### src/rtl/dm_arbiter.sv
// dm_arbiter: round-robin arbiter between the core (port A) and the bulk
// loader/clear engine (port B) in front of the single-port data memory.
// A port may hold the grant for a bounded burst with its lock input. Read
// data comes back registered, one cycle after the grant.
module dm_arbiter #(
    parameter int AW        = 8,
    parameter int DW        = 8,
    parameter int MAX_BURST = 4
) (
    input  logic          clk,
    input  logic          rst_n,
    input  logic          a_req,
    input  logic          a_we,
    input  logic          a_lock,
    input  logic [AW-1:0] a_addr,
    input  logic [DW-1:0] a_wdata,
    input  logic          b_req,
    input  logic          b_we,
    input  logic          b_lock,
    input  logic [AW-1:0] b_addr,
    input  logic [DW-1:0] b_wdata,
    output logic          a_gnt,
    output logic          b_gnt,
    output logic          a_rvalid,
    output logic          b_rvalid,
    output logic [DW-1:0] a_rdata,
    output logic [DW-1:0] b_rdata,
    output logic [AW-1:0] mem_addr,
    output logic          mem_we,
    output logic [DW-1:0] mem_wdata,
    input  logic [DW-1:0] mem_rdata
);

    localparam int CW = $clog2(MAX_BURST + 1);
    localparam logic [CW-1:0] MAX_CNT = CW'(MAX_BURST);

    // Port encoding throughout: 0 = A, 1 = B.
    logic          last, last_nxt;
    logic          owner_locked, locked_nxt;
    logic          owner, owner_nxt;
    logic [CW-1:0] burst_cnt, cnt_nxt;

    logic any_req;
    logic win_b;
    logic win_we;
    logic win_lock;

    assign any_req = a_req | b_req;

    // Winner selection: a single requester always wins; on a tie the locked
    // owner keeps the grant until its burst budget is spent, otherwise the
    // port that did not win last time takes it.
    always_comb begin
        win_b = b_req;
        if (a_req && b_req) begin
            if (owner_locked && (burst_cnt < MAX_CNT)) begin
                win_b = owner;
            end else if (owner_locked) begin
                win_b = ~owner;
            end else begin
                win_b = ~last;
            end
        end
    end

    assign a_gnt    = any_req & ~win_b;
    assign b_gnt    = any_req & win_b;
    assign win_we   = win_b ? b_we : a_we;
    assign win_lock = win_b ? b_lock : a_lock;

    // Memory bus follows the winner; parked at zero when idle. Writes are
    // suppressed while reset is asserted even though arbitration still runs.
    always_comb begin
        mem_addr  = '0;
        mem_wdata = '0;
        mem_we    = 1'b0;
        if (a_gnt) begin
            mem_addr  = a_addr;
            mem_wdata = a_wdata;
            mem_we    = a_we & rst_n;
        end else if (b_gnt) begin
            mem_addr  = b_addr;
            mem_wdata = b_wdata;
            mem_we    = b_we & rst_n;
        end
    end

    // Next arbitration state: the winner's lock decides whether a burst
    // starts or continues; an idle cycle means the owner dropped its request.
    always_comb begin
        last_nxt   = last;
        locked_nxt = owner_locked;
        owner_nxt  = owner;
        cnt_nxt    = burst_cnt;
        if (any_req) begin
            last_nxt = win_b;
            if (win_lock) begin
                locked_nxt = 1'b1;
                owner_nxt  = win_b;
                if (owner_locked && (owner == win_b)) begin
                    cnt_nxt = (burst_cnt == MAX_CNT) ? burst_cnt : burst_cnt + CW'(1);
                end else begin
                    cnt_nxt = CW'(1);
                end
            end else begin
                locked_nxt = 1'b0;
                cnt_nxt    = '0;
            end
        end else begin
            locked_nxt = 1'b0;
            cnt_nxt    = '0;
        end
    end

    // Arbitration state register; reset makes A win the first tie.
    always_ff @(posedge clk or negedge rst_n) begin
        if (!rst_n) begin
            last         <= 1'b1;
            owner_locked <= 1'b0;
            owner        <= 1'b0;
            burst_cnt    <= '0;
        end else begin
            last         <= last_nxt;
            owner_locked <= locked_nxt;
            owner        <= owner_nxt;
            burst_cnt    <= cnt_nxt;
        end
    end

    // Registered read return; rdata holds between reads.
    always_ff @(posedge clk or negedge rst_n) begin
        if (!rst_n) begin
            a_rvalid <= 1'b0;
            b_rvalid <= 1'b0;
            a_rdata  <= '0;
            b_rdata  <= '0;
        end else begin
            a_rvalid <= a_gnt & ~a_we;
            b_rvalid <= b_gnt & ~b_we;
            if (a_gnt && !a_we) begin
                a_rdata <= mem_rdata;
            end
            if (b_gnt && !b_we) begin
                b_rdata <= mem_rdata;
            end
        end
    end

endmodule

### config.mk
export PLATFORM = ihp-sg13g2
export DESIGN_NAME = dm_arbiter
export DESIGN_NICKNAME = d
export VERILOG_FILES = /design/src/rtl/dm_arbiter.sv
export SDC_FILE = /design/constraint.sdc
export NUM_CORES = 1
export LEC_CHECK = 0
export BUFFER_PORTS_ARGS = -buffer_cell sg13g2_buf_2
export CAP_MARGIN = 20
export CELL_PAD_IN_SITES_DETAIL_PLACEMENT = 0
export CELL_PAD_IN_SITES_GLOBAL_PLACEMENT = 1
export CORE_AREA = 22 22 96 127
export CTS_CLUSTER_DIAMETER = 200
export DETAILED_ROUTE_END_ITERATION = 6
export DIE_AREA = 0 0 118 149
export PLACE_DENSITY_LB_ADDON = 0.1
export RECOVER_POWER = 25
export SYNTH_ARGS = -nofsm -noshare
export SYNTH_HDL_FRONTEND = slang
export SYNTH_SLANG_ARGS = --single-unit
### constraint.sdc
create_clock -name clk -period 1.3 [get_ports clk]
set_input_delay 0.26 -clock clk [delete_from_list [all_inputs] [get_ports clk]]
set_output_delay 0.26 -clock clk [all_outputs]
set_load 0.1 [all_outputs]
==> results of run 1 <==
-- per-stage QoR --
step,hold WS (ns),instance area [µm²]
3_5_place_dp,0.310,4030
2_1_floorplan,0.302,2500
4_1_cts,0.218,4230
3_3_place_gp,0.307,4030
5_1_grt,0.215,4240
6_report,0.219,4240
-- repair_timing --
action | CTS | global route
pin swaps | 16 | 1
resized for setup | 18 | 3
cloned | 0 | 0
endpoints found under the setup margin | 19 | 19
setup buffers | 2 | 1
-- worst reg2reg max path, stage delays in order, from the launching register on --
cell      delay (ns)
dfrbpq_2        0.19
xnor2_1         0.12
buf_1           0.10
a21o_1          0.13
a21oi_2         0.08
buf_2           0.17
mux2_1          0.19
-- flip-flops by register name (all words and copies together) (netlist names) --
signal and flops:
b_rdata 8, a_rvalid 1, b_rvalid 1, burst_cnt 3, owner_locked 1, last 1
a_rdata 8, owner 1
-- cells by family after synthesis --
family                    share of synthesized area, %
AOI/OAI and AO/OA                                 11.0
xor gates and xnor gates                          2.35
buffers and inverters                             7.70
DFF                                               47.5
muxes                                             11.7
and+or+nand+nor                                   19.7
-- where the power goes --
| part | total (µW) | switching [µW] | internal [µW] |
|---|---|---|---|
| clock network | 318 | 151 | 168 |
| registers | 1240 | 49.1 | 1190 |
| logic | 1560 | 985 | 574 |
| total | 3110 | 1180 | 1930 |
-- cell usage in the layout, fill, tap and decap left out --
master,n
a21o_1,2
a21oi_1,1
a21oi_2,1
a221oi_1,2
a22oi_1,2
and2_1,6
and3_1,4
buf_1,22
buf_16,17
buf_2,72
buf_4,7
buf_8,8
dfrbpq_1,21
dfrbpq_2,3
inv_1,5
mux2_1,16
nand2_1,20
nand2_2,15
nand2b_1,1
nand3_1,2
nor2_1,4
nor2b_1,1
nor2b_2,1
nor3_1,2
nor3_2,1
o21ai_1,19
or2_1,1
xnor2_1,2
xor2_1,2
-- final cells by class --
type                            instances  area (µm²)
Clock buffer                            8        94.3
Multi-Input combinational cell        105        1160
Fill cell                             426        3310
Inverter                                5        27.2
Sequential cell                        24        1180
Timing Repair Buffer                  118        1780
-- per-layer routing --
metal	track usage [%]	up-vias
Metal5	0	-
Metal2	17.0	601
Metal1	-	735
Metal4	0	0
Metal3	7.23	10
-- worst paths after layout --
path	start	cells after the start	end
max	owner	7	mem_we
min	a_we	2	a_rvalid
max reg2reg	owner	6	b_rdata[4]
min reg2reg	a_rdata[3]	1	a_rdata[3]
max in group asynchronous	rst_n	2	b_rdata[4]
min in group asynchronous	rst_n	2	b_rvalid
==> flow_summary_export.csv, run 1 <==
group,metric,value,unit
critical_path,worstPathArrival,1.23,ns
placement,dp_slack,-0.131,ns
power_and_ir_drop,powerDensity,735,nW/µm²
critical_path,crit_family,"buffers and inverters",
placement,hpwl,6340,µm
final_layout,fin_nets,307,
placement,gp_congestion,0.564,
final_layout,syn2layout_area_growth,71.3,%
sta,fin_crit_sh,115,%
synthesis,yosysUniqueCellTypes,25,
synthesis,synth_cells,142,
synthesis,ys_ff_latch,24,
synthesis,yosysMostFrequentCell,"nand2_1",
power_and_ir_drop,ir_drop,3.26,mV
floorplanning,num_rows,27,
final_layout,post_route_cells_drive_above_1_share,48.1,%
route,viasPerCell,5.18,
route,num_vias,1346,
critical_path,slowest_stage,"dfrbpq_2",
route,ant_nets,0,
cts,cts_tree,"done",
floorplanning,start_util,32.8,%
sta,clock_skew,0.00374,ns
synthesis,ys_seq_area_share,47.5,%
critical_path,worstPathRequired,1.04,ns
critical_path,cp_num_buf_inv,3,
cts,insertion_delay,0.19,ns
route,drtPass1Iterations,4,
flow_run,maxCapViolCount,0,
synthesis,synth.top_cell.area_share,47.5,%
cts,clk_pin_slew_worst_paths,0.04,ns
synthesis,syn_area_per_cell,17.4,µm²
grt,grt_max_degree,9,
cts,cts_num_sinks,24,
grt,grt_usage,5.71,%
floorplanning,chipHeight,149,µm
sta,grt_setup_unrepaired,"yes",
grt,grt_pass1_wl,10700,µm
sta,drv_fanout,0,
sta,timing.final.hold_violations,0,
grt,first_global_vias,1462,
floorplanning,placeableCoreArea,7540,µm²
floorplanning,num_tap_cells,0,
sta,setup_ws,-0.193,ns
route,wirelength_metal2,4560,µm
cts,cts_max_level,2,
sta,setup_violations,19,
critical_path,critical_path_class,"flop to output port",
route,drt-total-wl,7160,µm
route,drt_iter0_drc,49,
placement,portBuffers,84,
synthesis,synth_top_cell_by_area,"dfrbpq_1",
route,route.metal3.wl,2550,µm
synthesis,synthTopCellsByArea,"dfrbpq_1 (48%), mux2_1 (12%), nand2_1 (9.4%)",
final_layout,final_core_util,56.2,%
route,wl_metal4,50,µm
floorplanning,die_w,118,µm
placement,placed_cells,249,
floorplanning,ios,85,
synthesis,ys.flop_type,"dfrbpq_1",
sta,max_freq,670,MHz
critical_path,rrSetupSlack,0.22,ns
floorplanning,die-area,17600,µm²
sta,slew_violations,0,
outcome,status,"finished with violations",
hold_path,worstHoldPathType,"primary input to flop",
sta,period_needed,1.49,ns
cts,root_buffer,"buf_4",
route,top_layer,"Metal4",
synthesis,synthTopCellsByCount,"nand2_1 (32), dfrbpq_1 (24), o21ai_1 (19)",
cts,cts_buffers,5,
power_and_ir_drop,p_total,3110,µW
critical_path,worstPathMaxFanout,8,
final_layout,insertedDiodeCount,0,
route,drcViolationCount,0,
critical_path,endpoint_kind,"output port",
critical_path,crit_chain,"xnor2_1, a221oi_1, buf_4, buf_8, a22oi_1, nor2b_2, buf_16",
final_layout,layout.cells.non_filler,260,
route,avgRoutedWirePerCell,27.5,µm
grt,antenna_found_initial,0,
synthesis,syn-cell-area,2470,µm²
sta,setup_tns,-3.14,ns
sta,worstMarginPinSlew,0.235,ns
cts,clock_path_buffers,2,
sta,slew_headroom,90.6,%
grt,grt_overflow,0,
cts,cts_hold_buf,0,
power_and_ir_drop,leakage,0.250,µW
synthesis,yosysWarnings,1,
critical_path,critPathLaunchType,"flop",
synthesis,syn_nets,190,
outcome,violations,"setup timing",
critical_path,critPathMaxStageDelay,0.19,ns
(Power assumes the default switching activity.)
==> run 2: changes to the inputs <==
Settings changed: RECOVER_POWER 25 to 100.
==> run 2 against run 1 <==
Compared with the run above: the run still ends with setup timing unresolved; via count rose by 0.15%; power fell by 1.2%; register-to-register slack got worse by 0.06 ns; sequential share of layout area rose by 0.35 points; clock power barely moved; non-clock buffer count did not move; setup slack improved by 0.0017 ns; count of clock-buffer cells in the layout did not move; core utilization fell by 0.70 points; critical path type unchanged; highest routed layer unchanged.
==> flow_summary_export.csv, run 2 (same netlist as run 1, synthesis figures left out) <==
group,metric,value,unit
floorplanning,start_util,32.8,%
power_and_ir_drop,leakage,0.249,µW
floorplanning,placeableCoreArea,7540,µm²
grt,grt_max_degree,9,
sta,grt_setup_unrepaired,"yes",
floorplanning,die-area,17600,µm²
sta,slew_headroom,82.8,%
floorplanning,chipHeight,149,µm
grt,grt_usage,5.71,%
critical_path,worstPathRequired,1.04,ns
sta,setup_ws,-0.191,ns
route,wirelength_metal2,4560,µm
final_layout,final_core_util,55.5,%
route,drcViolationCount,0,
final_layout,insertedDiodeCount,0,
final_layout,post_route_cells_drive_above_1_share,40.0,%
critical_path,rrSetupSlack,0.16,ns
placement,hpwl,6340,µm
sta,clock_skew,0.00356,ns
route,num_vias,1348,
sta,max_freq,671,MHz
grt,grt_overflow,0,
sta,setup_violations,19,
route,drt-total-wl,7140,µm
cts,root_buffer,"buf_4",
outcome,violations,"setup timing",
final_layout,mostFrequentLayoutCell,"buf_2",
route,avgRoutedWirePerCell,27.5,µm
cts,cts_buffers,5,
sta,timing.final.hold_violations,0,
sta,period_needed,1.49,ns
floorplanning,die_w,118,µm
final_layout,reg_top3,"a_rdata x8, b_rdata x8, burst_cnt x3",
cts,cts_max_level,2,
critical_path,worstPathArrival,1.23,ns
critical_path,critPathLaunchType,"flop",
floorplanning,ios,85,
power_and_ir_drop,powerDensity,735,nW/µm²
cts,clock_path_buffers,2,
sta,drv_fanout,0,
critical_path,rr_worst_depth,6,
sta,fin_crit_sh,115,%
hold_path,worstHoldPathType,"primary input to flop",
placement,portBuffers,84,
final_layout,fill_cells,444,
route,drt_iter0_drc,56,
power_and_ir_drop,p_total,3080,µW
cts,cts_num_sinks,24,
final_layout,syn2layout_area_growth,69.1,%
route,drtPass1Iterations,4,
sta,worstMarginPinSlew,0.430,ns
route,route.metal3.wl,2530,µm
cts,insertion_delay,0.19,ns
final_layout,fin_nets,307,
critical_path,endpoint_kind,"output port",
floorplanning,num_rows,27,
flow_run,maxCapViolCount,0,
critical_path,critical_path_class,"flop to output port",
critical_path,worstPathMaxFanout,8,
grt,first_global_vias,1462,
outcome,status,"finished with violations",
grt,grt_pass1_wl,10700,µm
cts,cts_tree,"done",
route,wl_metal4,47,µm
final_layout,layout_common_cells,"buf_2 (54), buf_1 (41), dfrbpq_1 (21), nand2_1 (20), o21ai_1 (19)",
hold_path,holdPathStages,2,
route,viasPerCell,5.18,
grt,antenna_found_initial,0,
power_and_ir_drop,ir_drop,3.65,mV
placement,gp_congestion,0.564,
route,ant_nets,0,
sta,slew_violations,0,
floorplanning,num_tap_cells,0,
cts,clk_pin_slew_worst_paths,0.04,ns
-- run 2: stage by stage --
stage	hold WS (ns)	cell area [µm²]	TNS [ns]	std cells	setup WS, ns
after detailed placement	0.310	4030	-1.54	249	-0.131
after floorplan	0.302	2500	-6.95	142	-0.934
after CTS	0.218	4230	-3.41	259	-0.206
after global placement	0.307	4030	-1.08	249	-0.0925
after global routing	0.224	4190	-5.11	260	-0.297
final	0.224	4190	-3.15	260	-0.191
-- run 2: power by group --
group	internal (µW)	switching, µW
logic	544	981
registers	1190	46.9
clock network	168	151
total	1900	1180
-- run 2: per-layer routing --
metal   GRT usage, %  vias to the layer above  share of wire (%)
Metal4             0                        0               0.66
Metal3          7.23                       10                 35
Metal2          17.0                      602                 64
Metal1             -                      736                  -
Metal5             0                        -                  0
-- run 2: worst paths after layout --
| check | to | from |
|---|---|---|
| setup / recovery | mem_we | owner |
| setup reg to reg | a_rdata[2] | owner |
| hold reg to reg | a_rdata[3] | a_rdata[3] |
| hold / removal | a_rvalid | a_we |
| min in group asynchronous | b_rvalid | rst_n |
| max in group asynchronous | a_rdata[4] | rst_n |
-- run 2: area by class of cell --
type                       instances  area [µm²]  area share [%]
timing repair buffer             118        1740            41.6
sequential                        24        1180            28.2
multi-input combinational        105        1140            27.3
clock buffer                       8        94.3            2.25
inverter                           5        27.2           0.650
-- run 2: critical path, cell delays in order, from the launching register on --
cell      delay, ns
dfrbpq_2       0.19
xnor2_1        0.11
a221oi_1       0.16
buf_4          0.18
buf_8          0.10
a22oi_1        0.08
nor2b_2        0.11
buf_16         0.12
-- run 2: repair_timing --
action                     4_1_cts  5_1_grt
setup endpoints to repair       19       19
gates resized for setup         18        3
hold buffers                     0        0
setup buffers                    2        1
cloned                           0        0
pin swaps                       16        1
==> run 3: changes to the inputs <==
Settings changed: CORE_AREA 22 22 96 127 to 22 22 113 107, DIE_AREA 0 0 118 149 to 0 0 135 129, SLEW_MARGIN set to 20.
==> run 3 against run 2 <==
Compared with the run above: die area down 0.95%; the flow still finishes with violations (setup timing); flip-flop and latch count unchanged; sequential share of layout area down 0.68 points; combinational power up 3%; register-to-register slack about the same; highest routed layer unchanged; final cell count up 0.38%; maximum frequency up 0.88%.
==> flow_summary_export.csv, run 3 (same netlist as run 1, synthesis figures left out) <==
group,metric,value,unit
route,route.metal3.wl,2990,µm
critical_path,cp_num_cells,7,
sta,timing.final.hold_violations,0,
outcome,status,"finished with violations",
power_and_ir_drop,switchingPower,1190,µW
route,wirelength_metal2,4070,µm
sta,period_needed,1.48,ns
critical_path,critPathMaxStageDelay,0.19,ns
final_layout,mostFrequentLayoutCell,"buf_2",
grt,grt_overflow,0,
final_layout,reg_top3,"a_rdata x8, b_rdata x8, burst_cnt x3",
grt,antenna_found_initial,0,
floorplanning,num_tap_cells,0,
cts,root_buffer,"buf_4",
route,drcViolationCount,0,
sta,setup_ws,-0.178,ns
grt,grt_pass1_wl,10600,µm
final_layout,fin_nets,308,
power_and_ir_drop,switching_share,38.3,%
floorplanning,ios,85,
cts,insertion_delay,0.19,ns
critical_path,worstPathMaxFanout,6,
critical_path,cp-startpoint,"owner",
floorplanning,die-area,17400,µm²
outcome,violations,"setup timing",
placement,portBuffers,84,
cts,cts_max_level,2,
cts,clock_path_buffers,2,
sta,drv_fanout,0,
route,drtPass1Iterations,4,
critical_path,critPathLaunchType,"flop",
final_layout,post_route_cells_drive_above_1_share,40.6,%
grt,grt_usage,5.67,%
route,avgRoutedWirePerCell,27.5,µm
critical_path,crit_family,"buffers and inverters",
power_and_ir_drop,ir_drop,7.20,mV
route,drt_iter0_drc,25,
final_layout,syn2layout_area_growth,73.3,%
route,viasPerCell,5.30,
critical_path,cp_num_buf_inv,3,
power_and_ir_drop,pwr-share-seq,39.8,%
route,num_vias,1382,
critical_path,endpoint_kind,"output port",
critical_path,slowest_stage,"dfrbpq_2",
critical_path,endpoint,"mem_addr[2]",
critical_path,rrSetupSlack,0.15,ns
floorplanning,die_w,135,µm
floorplanning,num_rows,22,
power_and_ir_drop,power_frac_comb,50.0,%
cts,clk_pin_slew_worst_paths,0.04,ns
sta,slew_violations,0,
sta,grt_setup_unrepaired,"yes",
sta,slew_headroom,82.4,%
power_and_ir_drop,powerDensity,727,nW/µm²
cts,cts_tree,"done",
placement,gp_congestion,0.594,
cts,cts_buffers,5,
placement,dp_slack,-0.103,ns
sta,clock_skew,0.000938,ns
cts,cts_num_sinks,24,
final_layout,layout_common_cells,"buf_2 (52), buf_1 (41), nand2_1 (21), dfrbpq_1 (21)",
floorplanning,chipHeight,129,µm
flow_run,maxCapViolCount,0,
critical_path,worstPathArrival,1.22,ns
critical_path,worstPathRequired,1.04,ns
grt,first_global_vias,1488,
power_and_ir_drop,p_total,3120,µW
final_layout,insertedDiodeCount,0,
floorplanning,start_util,32.8,%
sta,worstMarginPinSlew,0.442,ns
placement,hpwl,6250,µm
hold_path,worstHoldPathType,"primary input to flop",
power_and_ir_drop,p_int,1930,µW
floorplanning,placeableCoreArea,7540,µm²
sta,setup_violations,19,
power_and_ir_drop,clkPwrFrac,10.2,%
critical_path,critical_path_class,"flop to output port",
grt,grt_max_degree,9,
power_and_ir_drop,leakage,0.247,µW
critical_path,rr_worst_depth,6,
route,wl_metal4,106,µm
critical_path,crit_chain,"xnor2_1, a221oi_1, buf_4, buf_2, nand2_1, o21ai_1, buf_16",
critical_path,r2r-end,"b_rdata[1]",
sta,max_freq,676,MHz
route,drt-total-wl,7170,µm
sta,fin_crit_sh,114,%
critical_path,r2r-start,"owner",
route,ant_nets,0,
[run 3: cell types whose count changed in the layout (fill, tap and decap cells not counted), sizes merged]
cell,delta
buf,+1
[run 3: what timing repair did]
item,4_1_cts,5_1_grt
hold buffers,0,0
pin swaps,18,3
resized for setup,23,3
setup buffers,3,1
endpoints found under the setup margin,19,19
[run 3: worst register-to-register path: cells and delay by family, from the launching register on]
| kind | cells | stage delay [ns] |
|---|---|---|
| DFF | 1 | 0.19 |
| buffers and inverters | 2 | 0.25 |
| muxes | 1 | 0.16 |
| AOI/OAI and AO/OA | 2 | 0.33 |
| xor gates and xnor gates | 1 | 0.11 |
[run 3: how the worst min path moves through the flow]
| stage | slack (ns) | cells after the start | end | from |
|---|---|---|---|---|
| floorplan | 0.30 | 2 | last | last |
| global placement | 0.31 | 1 | a_rdata[1] | a_rdata[1] |
| detailed placement | 0.31 | 1 | a_rdata[0] | a_rdata[0] |
| CTS | 0.26 | 2 | a_rdata[7] | mem_rdata[7] |
| global route | 0.26 | 2 | a_rdata[1] | mem_rdata[1] |
| finish | 0.27 | 2 | a_rdata[7] | mem_rdata[7] |
[run 3: metrics by stage]
step / hold WS (ns) / instances / instance area [µm²] / setup TNS (ns) / utilization, %
finish: 0.271 / 261 / 4290 / -2.71 / 56.9
global route: 0.256 / 261 / 4290 / -4.21 / 56.9
CTS: 0.260 / 260 / 4310 / -3.12 / 57.1
detailed placement: 0.310 / 249 / 4070 / -1.28 / 53.9
global placement: 0.308 / 249 / 4070 / -1.14 / 53.9
floorplan: 0.302 / 142 / 2500 / -6.95 / -
[run 3: power by group through the flow]
stage | combinational [µW] | clock, µW | sequential [µW]
floorplan | 545 | 0 | 1680
global placement | 1530 | 0 | 1240
detailed placement | 1540 | 0 | 1260
CTS | 1590 | 333 | 1240
global route | 1610 | 362 | 1250
finish | 1560 | 320 | 1240
[run 3: cell type report]
class                      count  area, µm²
multi-input combinational    105       1150
clock buffer                   8       94.3
fill                         424       3260
inverter                       5       27.2
timing repair buffer         119       1840
sequential                    24       1180
[run 3: metal layers]
layer / track usage (%) / part of all wire, % / vias to the layer above
Metal1: - / - / 741
Metal4: 0 / 1.5 / 0
Metal3: 8.29 / 42 / 15
Metal2: 15.4 / 57 / 626
Metal5: 0 / 0 / -
